`src/rtl/pulse_param_rx_pkg.sv`:
```
// Shared definitions for the host-to-pulse-sequencer parameter link.
// Reset defaults here are also the pulse generator's power-up parameters.
package pulse_param_rx_pkg;

  localparam logic [7:0] SYNC_BYTE   = 8'hA5;
  localparam int         FRAME_LEN   = 11;
  localparam int         PAYLOAD_LEN = FRAME_LEN - 2;

  localparam logic [7:0]  DEF_PER   = 8'd1;
  localparam logic [15:0] DEF_P1WID = 16'd30;
  localparam logic [15:0] DEF_DEL   = 16'd200;
  localparam logic [15:0] DEF_P2WID = 16'd30;
  localparam logic [7:0]  DEF_P_BL  = 8'd50;
  localparam logic        DEF_PU    = 1'b1;
  localparam logic        DEF_CP    = 1'b1;
  localparam logic        DEF_BL    = 1'b1;

  typedef enum logic [1:0] {
    ERR_NONE     = 2'd0,
    ERR_FRAMING  = 2'd1,
    ERR_CHECKSUM = 2'd2,
    ERR_TIMEOUT  = 2'd3
  } err_code_e;

  typedef enum logic [1:0] {
    PS_HUNT,
    PS_PAYLOAD,
    PS_CHECK
  } parse_state_e;

  typedef enum logic [2:0] {
    RX_IDLE,
    RX_START,
    RX_DATA,
    RX_STOP,
    RX_BREAK
  } rx_state_e;

  typedef struct packed {
    logic [7:0]  per;
    logic [15:0] p1wid;
    logic [15:0] del;
    logic [15:0] p2wid;
    logic [7:0]  p_bl;
    logic        bl;
    logic        cp;
    logic        pu;
  } params_t;

  function automatic params_t params_default();
    params_t p;
    p.per   = DEF_PER;
    p.p1wid = DEF_P1WID;
    p.del   = DEF_DEL;
    p.p2wid = DEF_P2WID;
    p.p_bl  = DEF_P_BL;
    p.bl    = DEF_BL;
    p.cp    = DEF_CP;
    p.pu    = DEF_PU;
    return p;
  endfunction

endpackage

```
`src/rtl/pulse_param_rx_if.sv`:
```
// Serial input and parameter/status outputs of the host command receiver.
interface pulse_param_rx_if;
  logic        uart_rx;
  logic [7:0]  per;
  logic [15:0] p1wid;
  logic [15:0] del;
  logic [15:0] p2wid;
  logic [7:0]  p_bl;
  logic        pu;
  logic        cp;
  logic        bl;
  logic        frame_stb;
  logic        err_stb;
  logic [1:0]  err_code;

  modport master (
    output uart_rx,
    input  per, p1wid, del, p2wid, p_bl, pu, cp, bl, frame_stb, err_stb, err_code
  );

  modport slave (
    input  uart_rx,
    output per, p1wid, del, p2wid, p_bl, pu, cp, bl, frame_stb, err_stb, err_code
  );
endinterface

```
`src/rtl/pulse_param_rx_uart_rx_byte.sv`:
```
// 8N1 byte receiver: synchronises the raw line, then samples mid-bit using a
// down-counting bit timer.
module uart_rx_byte
  import pulse_param_rx_pkg::*;
#(
  parameter int CLKS_PER_BIT = 16
) (
  input  logic       clk_pll,
  input  logic       reset,
  input  logic       uart_rx,
  output logic [7:0] data,
  output logic       byte_vld,
  output logic       byte_err
);

  // state    | meaning
  // RX_IDLE  | line idle, waiting for a falling edge
  // RX_START | timing to mid start bit, abort on glitch
  // RX_DATA  | sampling 8 data bits, LSB first
  // RX_STOP  | sampling stop bit
  // RX_BREAK | framing error seen, waiting for the line to return high

  localparam int CNT_W = (CLKS_PER_BIT > 2) ? $clog2(CLKS_PER_BIT) : 1;
  localparam logic [CNT_W-1:0] FULL_LOAD = CNT_W'(CLKS_PER_BIT - 1);
  localparam logic [CNT_W-1:0] HALF_LOAD = CNT_W'(CLKS_PER_BIT / 2 - 1);

  rx_state_e        state;
  logic             rx_meta;
  logic             rx_sync;
  logic             rx_prev;
  logic [CNT_W-1:0] cnt;
  logic [2:0]       bit_cnt;
  logic [7:0]       shift;

  always_ff @(posedge clk_pll) begin
    if (!reset) begin
      rx_meta  <= 1'b1;
      rx_sync  <= 1'b1;
      rx_prev  <= 1'b1;
      state    <= RX_IDLE;
      cnt      <= '0;
      bit_cnt  <= '0;
      shift    <= '0;
      data     <= '0;
      byte_vld <= 1'b0;
      byte_err <= 1'b0;
    end else begin
      rx_meta  <= uart_rx;
      rx_sync  <= rx_meta;
      rx_prev  <= rx_sync;
      byte_vld <= 1'b0;
      byte_err <= 1'b0;
      case (state)
        RX_IDLE: begin
          if (rx_prev && !rx_sync) begin
            state   <= RX_START;
            cnt     <= HALF_LOAD;
            bit_cnt <= '0;
          end
        end
        RX_START: begin
          if (cnt != '0) begin
            cnt <= cnt - 1'b1;
          end else if (!rx_sync) begin
            state <= RX_DATA;
            cnt   <= FULL_LOAD;
          end else begin
            state <= RX_IDLE;
          end
        end
        RX_DATA: begin
          if (cnt != '0) begin
            cnt <= cnt - 1'b1;
          end else begin
            shift <= {rx_sync, shift[7:1]};
            cnt   <= FULL_LOAD;
            if (bit_cnt == 3'd7) begin
              state <= RX_STOP;
            end else begin
              bit_cnt <= bit_cnt + 1'b1;
            end
          end
        end
        RX_STOP: begin
          if (cnt != '0) begin
            cnt <= cnt - 1'b1;
          end else if (rx_sync) begin
            data     <= shift;
            byte_vld <= 1'b1;
            state    <= RX_IDLE;
          end else begin
            byte_err <= 1'b1;
            state    <= RX_BREAK;
          end
        end
        RX_BREAK: begin
          if (rx_sync) begin
            state <= RX_IDLE;
          end
        end
        default: state <= RX_IDLE;
      endcase
    end
  end

endmodule

```
`src/rtl/pulse_param_rx.sv`:
```
// Host command receiver: parses checksummed 11-byte parameter frames from the
// UART and loads the pulse generator's parameter registers.
module pulse_param_rx
  import pulse_param_rx_pkg::*;
#(
  parameter int CLK_HZ       = 201_000_000,
  parameter int BAUD         = 115200,
  parameter int TIMEOUT_BITS = 20
) (
  input logic             clk_pll,
  input logic             reset,
  pulse_param_rx_if.slave bus
);

  // state      | meaning
  // PS_HUNT    | discarding bytes until the sync byte
  // PS_PAYLOAD | collecting payload bytes idx 0..8 into the shadow set
  // PS_CHECK   | next byte is the checksum; commit or reject

  localparam int CLKS_PER_BIT = CLK_HZ / BAUD;
  localparam int GAP_CLKS     = TIMEOUT_BITS * CLKS_PER_BIT;
  localparam int GAP_W        = $clog2(GAP_CLKS + 1);
  localparam logic [GAP_W-1:0] GAP_LOAD = GAP_W'(GAP_CLKS);
  localparam logic [3:0]       IDX_LAST = 4'(PAYLOAD_LEN - 1);

  logic [7:0]       rx_data;
  logic             byte_vld;
  logic             byte_err;

  parse_state_e     state;
  logic [3:0]       idx;
  logic [7:0]       chk_acc;
  logic [GAP_W-1:0] gap;
  logic             timeout;
  params_t          shadow;
  params_t          params;
  logic             commit_pend;
  logic             frame_stb_q;
  logic             err_stb_q;
  err_code_e        err_q;

  uart_rx_byte #(
    .CLKS_PER_BIT(CLKS_PER_BIT)
  ) u_rx (
    .clk_pll (clk_pll),
    .reset   (reset),
    .uart_rx (bus.uart_rx),
    .data    (rx_data),
    .byte_vld(byte_vld),
    .byte_err(byte_err)
  );

  // gap is a down-counter reloaded per byte; reaching zero mid-frame means the gap overran
  assign timeout = (state != PS_HUNT) && (gap == '0);

  always_ff @(posedge clk_pll) begin
    if (!reset) begin
      state       <= PS_HUNT;
      idx         <= '0;
      chk_acc     <= '0;
      gap         <= '0;
      shadow      <= params_default();
      params      <= params_default();
      commit_pend <= 1'b0;
      frame_stb_q <= 1'b0;
      err_stb_q   <= 1'b0;
      err_q       <= ERR_NONE;
    end else begin
      commit_pend <= 1'b0;
      frame_stb_q <= commit_pend;
      err_stb_q   <= 1'b0;

      if (byte_vld) begin
        gap <= GAP_LOAD;
      end else if (gap != '0) begin
        gap <= gap - 1'b1;
      end

      if (timeout) begin
        state     <= PS_HUNT;
        err_q     <= ERR_TIMEOUT;
        err_stb_q <= 1'b1;
      end else if (byte_err) begin
        state     <= PS_HUNT;
        err_q     <= ERR_FRAMING;
        err_stb_q <= 1'b1;
      end else if (byte_vld) begin
        case (state)
          PS_HUNT: begin
            if (rx_data == SYNC_BYTE) begin
              state   <= PS_PAYLOAD;
              idx     <= '0;
              chk_acc <= '0;
            end
          end
          PS_PAYLOAD: begin
            chk_acc <= chk_acc ^ rx_data;
            case (idx)
              4'd0: shadow.per          <= rx_data;
              4'd1: shadow.p1wid[15:8]  <= rx_data;
              4'd2: shadow.p1wid[7:0]   <= rx_data;
              4'd3: shadow.del[15:8]    <= rx_data;
              4'd4: shadow.del[7:0]     <= rx_data;
              4'd5: shadow.p2wid[15:8]  <= rx_data;
              4'd6: shadow.p2wid[7:0]   <= rx_data;
              4'd7: shadow.p_bl         <= rx_data;
              default: {shadow.bl, shadow.cp, shadow.pu} <= rx_data[2:0];
            endcase
            if (idx == IDX_LAST) begin
              state <= PS_CHECK;
            end else begin
              idx <= idx + 1'b1;
            end
          end
          PS_CHECK: begin
            state <= PS_HUNT;
            if (rx_data == chk_acc) begin
              params      <= shadow;
              commit_pend <= 1'b1;
              err_q       <= ERR_NONE;
            end else begin
              err_q     <= ERR_CHECKSUM;
              err_stb_q <= 1'b1;
            end
          end
          default: state <= PS_HUNT;
        endcase
      end
    end
  end

  assign bus.per       = params.per;
  assign bus.p1wid     = params.p1wid;
  assign bus.del       = params.del;
  assign bus.p2wid     = params.p2wid;
  assign bus.p_bl      = params.p_bl;
  assign bus.pu        = params.pu;
  assign bus.cp        = params.cp;
  assign bus.bl        = params.bl;
  assign bus.frame_stb = frame_stb_q;
  assign bus.err_stb   = err_stb_q;
  assign bus.err_code  = err_q;

endmodule

```
`src/flat_wrapper.sv`:
```
// flat-port wrapper written by rule: the top's interface ports become plain ports
module pulse_param_rx_flat import pulse_param_rx_pkg::*;
#(
  parameter int CLK_HZ       = 201_000_000,
  parameter int BAUD         = 115200,
  parameter int TIMEOUT_BITS = 20
)
  (clk_pll, reset, bus_uart_rx, bus_per, bus_p1wid, bus_del, bus_p2wid, bus_p_bl, bus_pu, bus_cp, bus_bl, bus_frame_stb, bus_err_stb, bus_err_code);
  pulse_param_rx_if bus_i ();
  input logic clk_pll;
  input logic reset;
  input wire logic [$bits(bus_i.uart_rx)-1:0] bus_uart_rx;
  output wire logic [$bits(bus_i.per)-1:0] bus_per;
  output wire logic [$bits(bus_i.p1wid)-1:0] bus_p1wid;
  output wire logic [$bits(bus_i.del)-1:0] bus_del;
  output wire logic [$bits(bus_i.p2wid)-1:0] bus_p2wid;
  output wire logic [$bits(bus_i.p_bl)-1:0] bus_p_bl;
  output wire logic [$bits(bus_i.pu)-1:0] bus_pu;
  output wire logic [$bits(bus_i.cp)-1:0] bus_cp;
  output wire logic [$bits(bus_i.bl)-1:0] bus_bl;
  output wire logic [$bits(bus_i.frame_stb)-1:0] bus_frame_stb;
  output wire logic [$bits(bus_i.err_stb)-1:0] bus_err_stb;
  output wire logic [$bits(bus_i.err_code)-1:0] bus_err_code;
  assign bus_i.uart_rx = bus_uart_rx;
  assign bus_per = bus_i.per;
  assign bus_p1wid = bus_i.p1wid;
  assign bus_del = bus_i.del;
  assign bus_p2wid = bus_i.p2wid;
  assign bus_p_bl = bus_i.p_bl;
  assign bus_pu = bus_i.pu;
  assign bus_cp = bus_i.cp;
  assign bus_bl = bus_i.bl;
  assign bus_frame_stb = bus_i.frame_stb;
  assign bus_err_stb = bus_i.err_stb;
  assign bus_err_code = bus_i.err_code;
  pulse_param_rx #(.CLK_HZ(CLK_HZ), .BAUD(BAUD), .TIMEOUT_BITS(TIMEOUT_BITS)) u_core (.clk_pll(clk_pll), .reset(reset), .bus(bus_i));
endmodule
```
`config.mk`:
```
export PLATFORM = asap7
export DESIGN_NAME = pulse_param_rx_flat
export DESIGN_NICKNAME = d
export VERILOG_FILES = /design/src/rtl/pulse_param_rx_pkg.sv /design/src/rtl/pulse_param_rx_if.sv /design/src/rtl/pulse_param_rx_uart_rx_byte.sv /design/src/rtl/pulse_param_rx.sv /design/src/flat_wrapper.sv
export SDC_FILE = /design/constraint.sdc
export NUM_CORES = 1
export LEC_CHECK = 0
export ABC_AREA = 0
export BUFFER_PORTS_ARGS = -buffer_cell BUFx4_ASAP7_75t_R
export CAP_MARGIN = 20
export CORE_UTILIZATION = 55
export CORNER = BC
export CTS_CLUSTER_DIAMETER = 10
export DETAILED_ROUTE_END_ITERATION = 8
export PLACE_DENSITY_LB_ADDON = 0.12
export SLEW_MARGIN = 10
export SYNTH_ARGS = -nofsm -noshare
export SYNTH_HDL_FRONTEND = slang
export SYNTH_SLANG_ARGS = --single-unit
```
`constraint.sdc`:
```
# times in ps, capacitances in fF
create_clock -name clk_pll -period 225 [get_ports clk_pll]
set_clock_uncertainty 5 [all_clocks]
set_input_delay 45 -clock clk_pll [delete_from_list [all_inputs] [get_ports clk_pll]]
set_output_delay 45 -clock clk_pll [all_outputs]
set_load 10 [all_outputs]
```
* Yosys cells after proc, flatten, opt, wreduce, memory -nomap -nowiden
Cells that the tools add are included.
Operators by class: $add $sub $neg 4, multiplexer cells 42, bitwise operators 9, equal/unequal tests 29, reduce and logical (&&, ||, !) cells 40
Operators by type and width (number):
- two-way mux 11 bit | 5
- AND reduction 5 bit | 11
- one-hot mux 11 bit (4 select lines) | 1
- two-way mux 16 bit | 2
- two-way mux 3 bit | 10
- != test 2 bit, second input constant | 9
- equality test 4 x 3 -> 1 bit, second input constant | 4
- zero test 16 bit | 1
- two-way mux 2 bit | 8
- one-hot mux 8 bit (2 select lines) | 1
- nonzero test 16 bit | 1
- subtractor 16 x 1 -> 16 bit, second input constant | 1
- one-hot mux 3 bit (5 select lines) | 1
- AND reduction 6 bit | 2
- nonzero test 11 bit | 1
- subtractor 11 x 1 -> 11 bit, second input constant | 1
- equality test 4 x 2 -> 1 bit, second input constant | 2
- equality test 8 bit | 1
- equality test 8 bit, second input constant | 1
- two-way mux 1 bit | 8
- two-way mux 4 bit | 2
- two-way mux 8 bit | 1
- NOT 1 bit | 8
- one-hot mux 4 bit (2 select lines) | 1
- other kinds (29) | 41
Word-level totals: flip-flop bits (word level) 207, output and inout bits 71, logic and storage cells 162

* Depth between registers and ports, before layout
depth in word-level cells 6, gate-level depth with buffers 9, depth with buffers taken out 6

* Modules after synthesis
From an unflattened synthesis, not the netlist that was laid out.
Second synthesis, totals: cells, all modules 1107, area, all modules 137.533 µm²
Modules (own cells, without submodules):
- pulse_param_rx | area an instance 110.910 µm², instances 1, cells an instance 894
- uart_rx_byte | area an instance 26.623 µm², instances 1, cells an instance 213

* Worst setup path before layout
Ideal clock, no wire load.
path kind reg2reg, start reg u_core.gap[2], end reg u_core.shadow[9] (netlist name), setup time 15.2 ps, arrival time 221.8 ps, setup slack -17.0 ps, required time 204.8 ps, stages on the path, launching flop included 9, path through DFFHQNx1 AND5x1 AND3x1 AOI21x1 AND3x1 BUFx2 BUFx3 NAND2x1 OA211x2
Between the ends: longest elaborated chain between the ends 4
Ends and longest elaborated chain:
- from (decl) | line pulse_param_rx.sv:33 | logic [GAP_W-1:0] gap;
- from (signal assigned) | line pulse_param_rx.sv:76 | gap <= gap - 1'b1;
- zero test 16 bit | line pulse_param_rx.sv:54 | assign timeout = (state != PS_HUNT) && (gap == '0);
- logical AND 1 bit | line pulse_param_rx.sv:54
- NOT 1 bit (no line)
- AND reduction 5 bit (no line)
- to (signal assigned) | line pulse_param_rx.sv:62 | shadow <= params_default();
- to (decl) | line pulse_param_rx.sv:35 | params_t shadow;
No other way between the ends. A chain may end at the register's enable or synchronous reset.

* Worst setup path after layout
start reg u_core.gap[15], end reg, netlist name u_core.bus.p2wid[6]
Between the ends: longest elaborated chain between the ends 4
Ends and longest elaborated chain (line):
- zero test 16 bit | pulse_param_rx.sv:54
- logical AND 1 bit | pulse_param_rx.sv:54
- NOT 1 bit (no line)
- AND reduction 5 bit (no line)
No other way between the ends.

==> impl_metrics.ini <==
[synthesis]
ys_ff_latch = 207
synthesis.area_per_instance_um2 = 0.128
synth-seq-area-share = 0.450
synth_fp_nets = 1049
synth.area.top_cells = DFFHQNx1_ASAP7_75t_R, OA211x2_ASAP7_75t_R, NAND2x1_ASAP7_75t_R, INVx1_ASAP7_75t_R, OR3x1_ASAP7_75t_R
synth_cells = 1046
synth_area_um2 = 134
async_flop_share = 0
postSynth.topFlopCell = DFFHQNx1_ASAP7_75t_R
yosys.area.top_type = DFFHQNx1_ASAP7_75t_R
yosys_warnings = 1
synth_largest_type_area_fraction = 0.450
yosysUniqueCellTypes = 32

[drt]
firstDrtPassIters = 4
drc = 0
antenna_violating_nets_post_route = 0
mean_number_of_vias_per_cell = 7.12
drt-total-wl_mm = 2.44
drt-wirelength-per-cell_um = 1.91
num_vias = 9093
drt_iter0_drc = 287

[grt]
grt_first_pass_wirelength_mm = 3.99
pin_count_of_the_biggest_net_entering_global_routing = 60
overall_fraction_of_global_route_tracks_in_use = 0.0961
global_route.overflow_total = 0
vias_in_the_first_global_route = 8450

[floorplan]
die_area_um2 = 310
row_count = 57
dieHeight_um = 17.6
core_um2 = 239
floorplan.io_pins = 74
die_x_um = 17.6
initial_utilization = 0.560

[setup_path]
critPathMaxFanout = 35
worstSetupEndpointType = flop
timing_worst_setup_path_type = reg2reg
critPathLaunchType = flop
critical_path.startpoint = u_core.gap[15]
worstPathRequired_ps = 287
critical_path_arrival_ps = 289
reg_to_reg_critical_path_startpoint = u_core.gap[15]

[sta]
hold_viol = 0
timing.setup.tns_ps = -6.13
slew_headroom = 0.674
min_period_over_period = 1.01
slew_violations = 0
min_period_ps = 227
rsz0062_at_grt = false
worstMarginPinSlew_ps = 104
setup_viol = 7
hold-worst-slack_ps = 8.79
postLayoutSetupSlackWorst_ps = -1.53
max_freq_ghz = 4.41

[worst_hold_path]
worst_hold_startpoint = reset
hold_path_class = in2reg

[power]
power.density_cell_area_nw_per_um2 = 23700
power.total_mw = 3.66
ir_worst_vdd_mv = 7.52
leakage_nw = 115

[cts]
cts_made_buffers = 24
post_cts_resized = 0
clk_latency_ps = 72
tritoncts = done
clkTransAtPathRegs_ps = 13
ctsRootBufferMaster = BUFx4_ASAP7_75t_R
cts.htree.levels = 1
cts.sinks = 207
max-clock-path-buffers = 3

[final_layout]
areaGrowthSynthToFinish_pct = 15.3
num_antenna_cells = 0
share_of_cells_above_drive_strength_1 = 0.360
num-nets-final = 1151
finalCoreUtilization = 0.646

[placement]
post-dp-hpwl_mm = 1.69
portBuffers = 73
post-place-ws_ps = 3.76
gpl.final_weighted_congestion = 0.556

[flow_run]
cap_viol_max_count = 0

[outcome]
run_status = complete, but fails checks
failed_checks = negative setup slack
flip-flops by register name, summed over array words and instances, names as in the netlist, 2 cells and up:
register / cells
u_core.shadow: 67
u_core.bus.del: 16
u_core.bus.p1wid: 16
u_core.bus.p2wid: 16
u_core.gap: 16
u_core.u_rx.cnt: 11
u_core.bus.p_bl: 8
u_core.bus.per: 8
u_core.chk_acc: 8
u_core.u_rx.data: 8
u_core.u_rx.shift: 8
u_core.idx: 4
u_core.u_rx.bit_cnt: 3
u_core.u_rx.state: 3
u_core.bus.err_code: 2
u_core.state: 2
layout make-up:
| type | instances | area, um2 |
|---|---|---|
| clock buffer | 42 | 6.58 |
| fill | 1309 | 84.8 |
| inverter | 169 | 7.51 |
| multi-input combinational | 583 | 60.2 |
| sequential | 207 | 60.4 |
| tap | 114 | 3.32 |
| timing repair buffer | 163 | 16.5 |
worst paths after layout:
path / slack [ps] / depth (start not counted) / endpoint
worst max register to register: -2 / 7 / u_core.bus.p2wid[6]
worst min register to register: 24 / 1 / u_core.u_rx.rx_sync
worst max-delay path: -2 / 7 / u_core.bus.p2wid[6]
worst min-delay path: 9 / 3 / u_core.u_rx.cnt[5]
cell usage after synthesis, types with 10 or more instances:
library cell          instances
DFFHQNx1_ASAP7_75t_R        207
OR4x1_ASAP7_75t_R            10
BUFx2_ASAP7_75t_R            66
OAI21x1_ASAP7_75t_R          23
INVx1_ASAP7_75t_R           166
AND4x1_ASAP7_75t_R           11
OA21x2_ASAP7_75t_R           37
NAND2x1_ASAP7_75t_R         105
AND3x1_ASAP7_75t_R           59
AO21x1_ASAP7_75t_R           44
BUFx3_ASAP7_75t_R            16
OR2x2_ASAP7_75t_R            10
AND2x2_ASAP7_75t_R           18
AO32x1_ASAP7_75t_R           12
NOR2x1_ASAP7_75t_R           16
OA211x2_ASAP7_75t_R         123
OR3x1_ASAP7_75t_R            62
power by group:
group / internal (mW) / switching (mW)
clock network: 0.730 / 0.495
logic: 0.471 / 0.412
registers: 1.50 / 0.0526
cells in the final DEF, fill, tap and decap left out, types with 2 or more instances in the layout:
cell type	instances
NOR2x1_ASAP7_75t_R	16
AO22x1_ASAP7_75t_R	5
BUFx4f_ASAP7_75t_R	10
OR4x1_ASAP7_75t_R	10
BUFx6f_ASAP7_75t_R	21
OAI22x1_ASAP7_75t_R	2
OA21x2_ASAP7_75t_R	37
BUFx12_ASAP7_75t_R	3
BUFx4_ASAP7_75t_R	76
AND5x2_ASAP7_75t_R	3
BUFx3_ASAP7_75t_R	65
XNOR2x2_ASAP7_75t_R	8
AND2x2_ASAP7_75t_R	17
AND3x1_ASAP7_75t_R	56
NOR3x1_ASAP7_75t_R	3
NAND3x1_ASAP7_75t_R	4
AND3x4_ASAP7_75t_R	3
AND4x1_ASAP7_75t_R	11
OAI21x1_ASAP7_75t_R	23
NAND2x1_ASAP7_75t_R	105
AO21x1_ASAP7_75t_R	43
OR2x2_ASAP7_75t_R	10
OA211x2_ASAP7_75t_R	123
INVx1_ASAP7_75t_R	166
OR3x1_ASAP7_75t_R	62
BUFx8_ASAP7_75t_R	21
BUFx2_ASAP7_75t_R	8
XOR2x2_ASAP7_75t_R	6
INVx4_ASAP7_75t_R	2
AOI21x1_ASAP7_75t_R	8
OR5x1_ASAP7_75t_R	2
AND5x1_ASAP7_75t_R	6
DFFHQNx1_ASAP7_75t_R	206
AOI211x1_ASAP7_75t_R	4
AO32x1_ASAP7_75t_R	12
per-stage QoR:
step                      instances  area (um2)
final                          1278         155
after CTS                      1278         155
after global routing           1278         155
after detailed placement       1232         148
after global placement         1232         148
after floorplan                1046         135
per-layer routing:
metal,track usage,wire [um],up-vias
M6,0,0,0
M2,0.226,986,4945
M3,0.201,1210,356
M5,0.0208,68,0
M1,-,-,3723
M7,0,0,-
M4,0.0189,175,69
repair_timing:
| item | CTS | global route |
|---|---|---|
| hold endpoints to repair | 8 | 0 |
| hold buffers | 4 | 0 |
| setup buffers | 0 | 1 |
| setup endpoints to repair | 0 | 6 |
critical path: stages, from the launching register on:
cell and delay (ps):
DFFHQNx1_ASAP7_75t_R 41, AND5x2_ASAP7_75t_R 38, AND2x2_ASAP7_75t_R 19, AND3x4_ASAP7_75t_R 22
NOR2x1_ASAP7_75t_R 10, AND2x2_ASAP7_75t_R 19, BUFx6f_ASAP7_75t_R 17, OA211x2_ASAP7_75t_R 34
logic make-up (layout without fill, tap and decap cells):
logic type	Yosys count	in the layout	synth area share
buffers and inverters	256	374	0.107
and+or+nand+nor	310	310	0.211
xor gates and xnor gates	14	14	0.0167
AOI/OAI and AO/OA	259	259	0.215
DFF	207	207	0.450
Power figures use the tool's default switching activity.
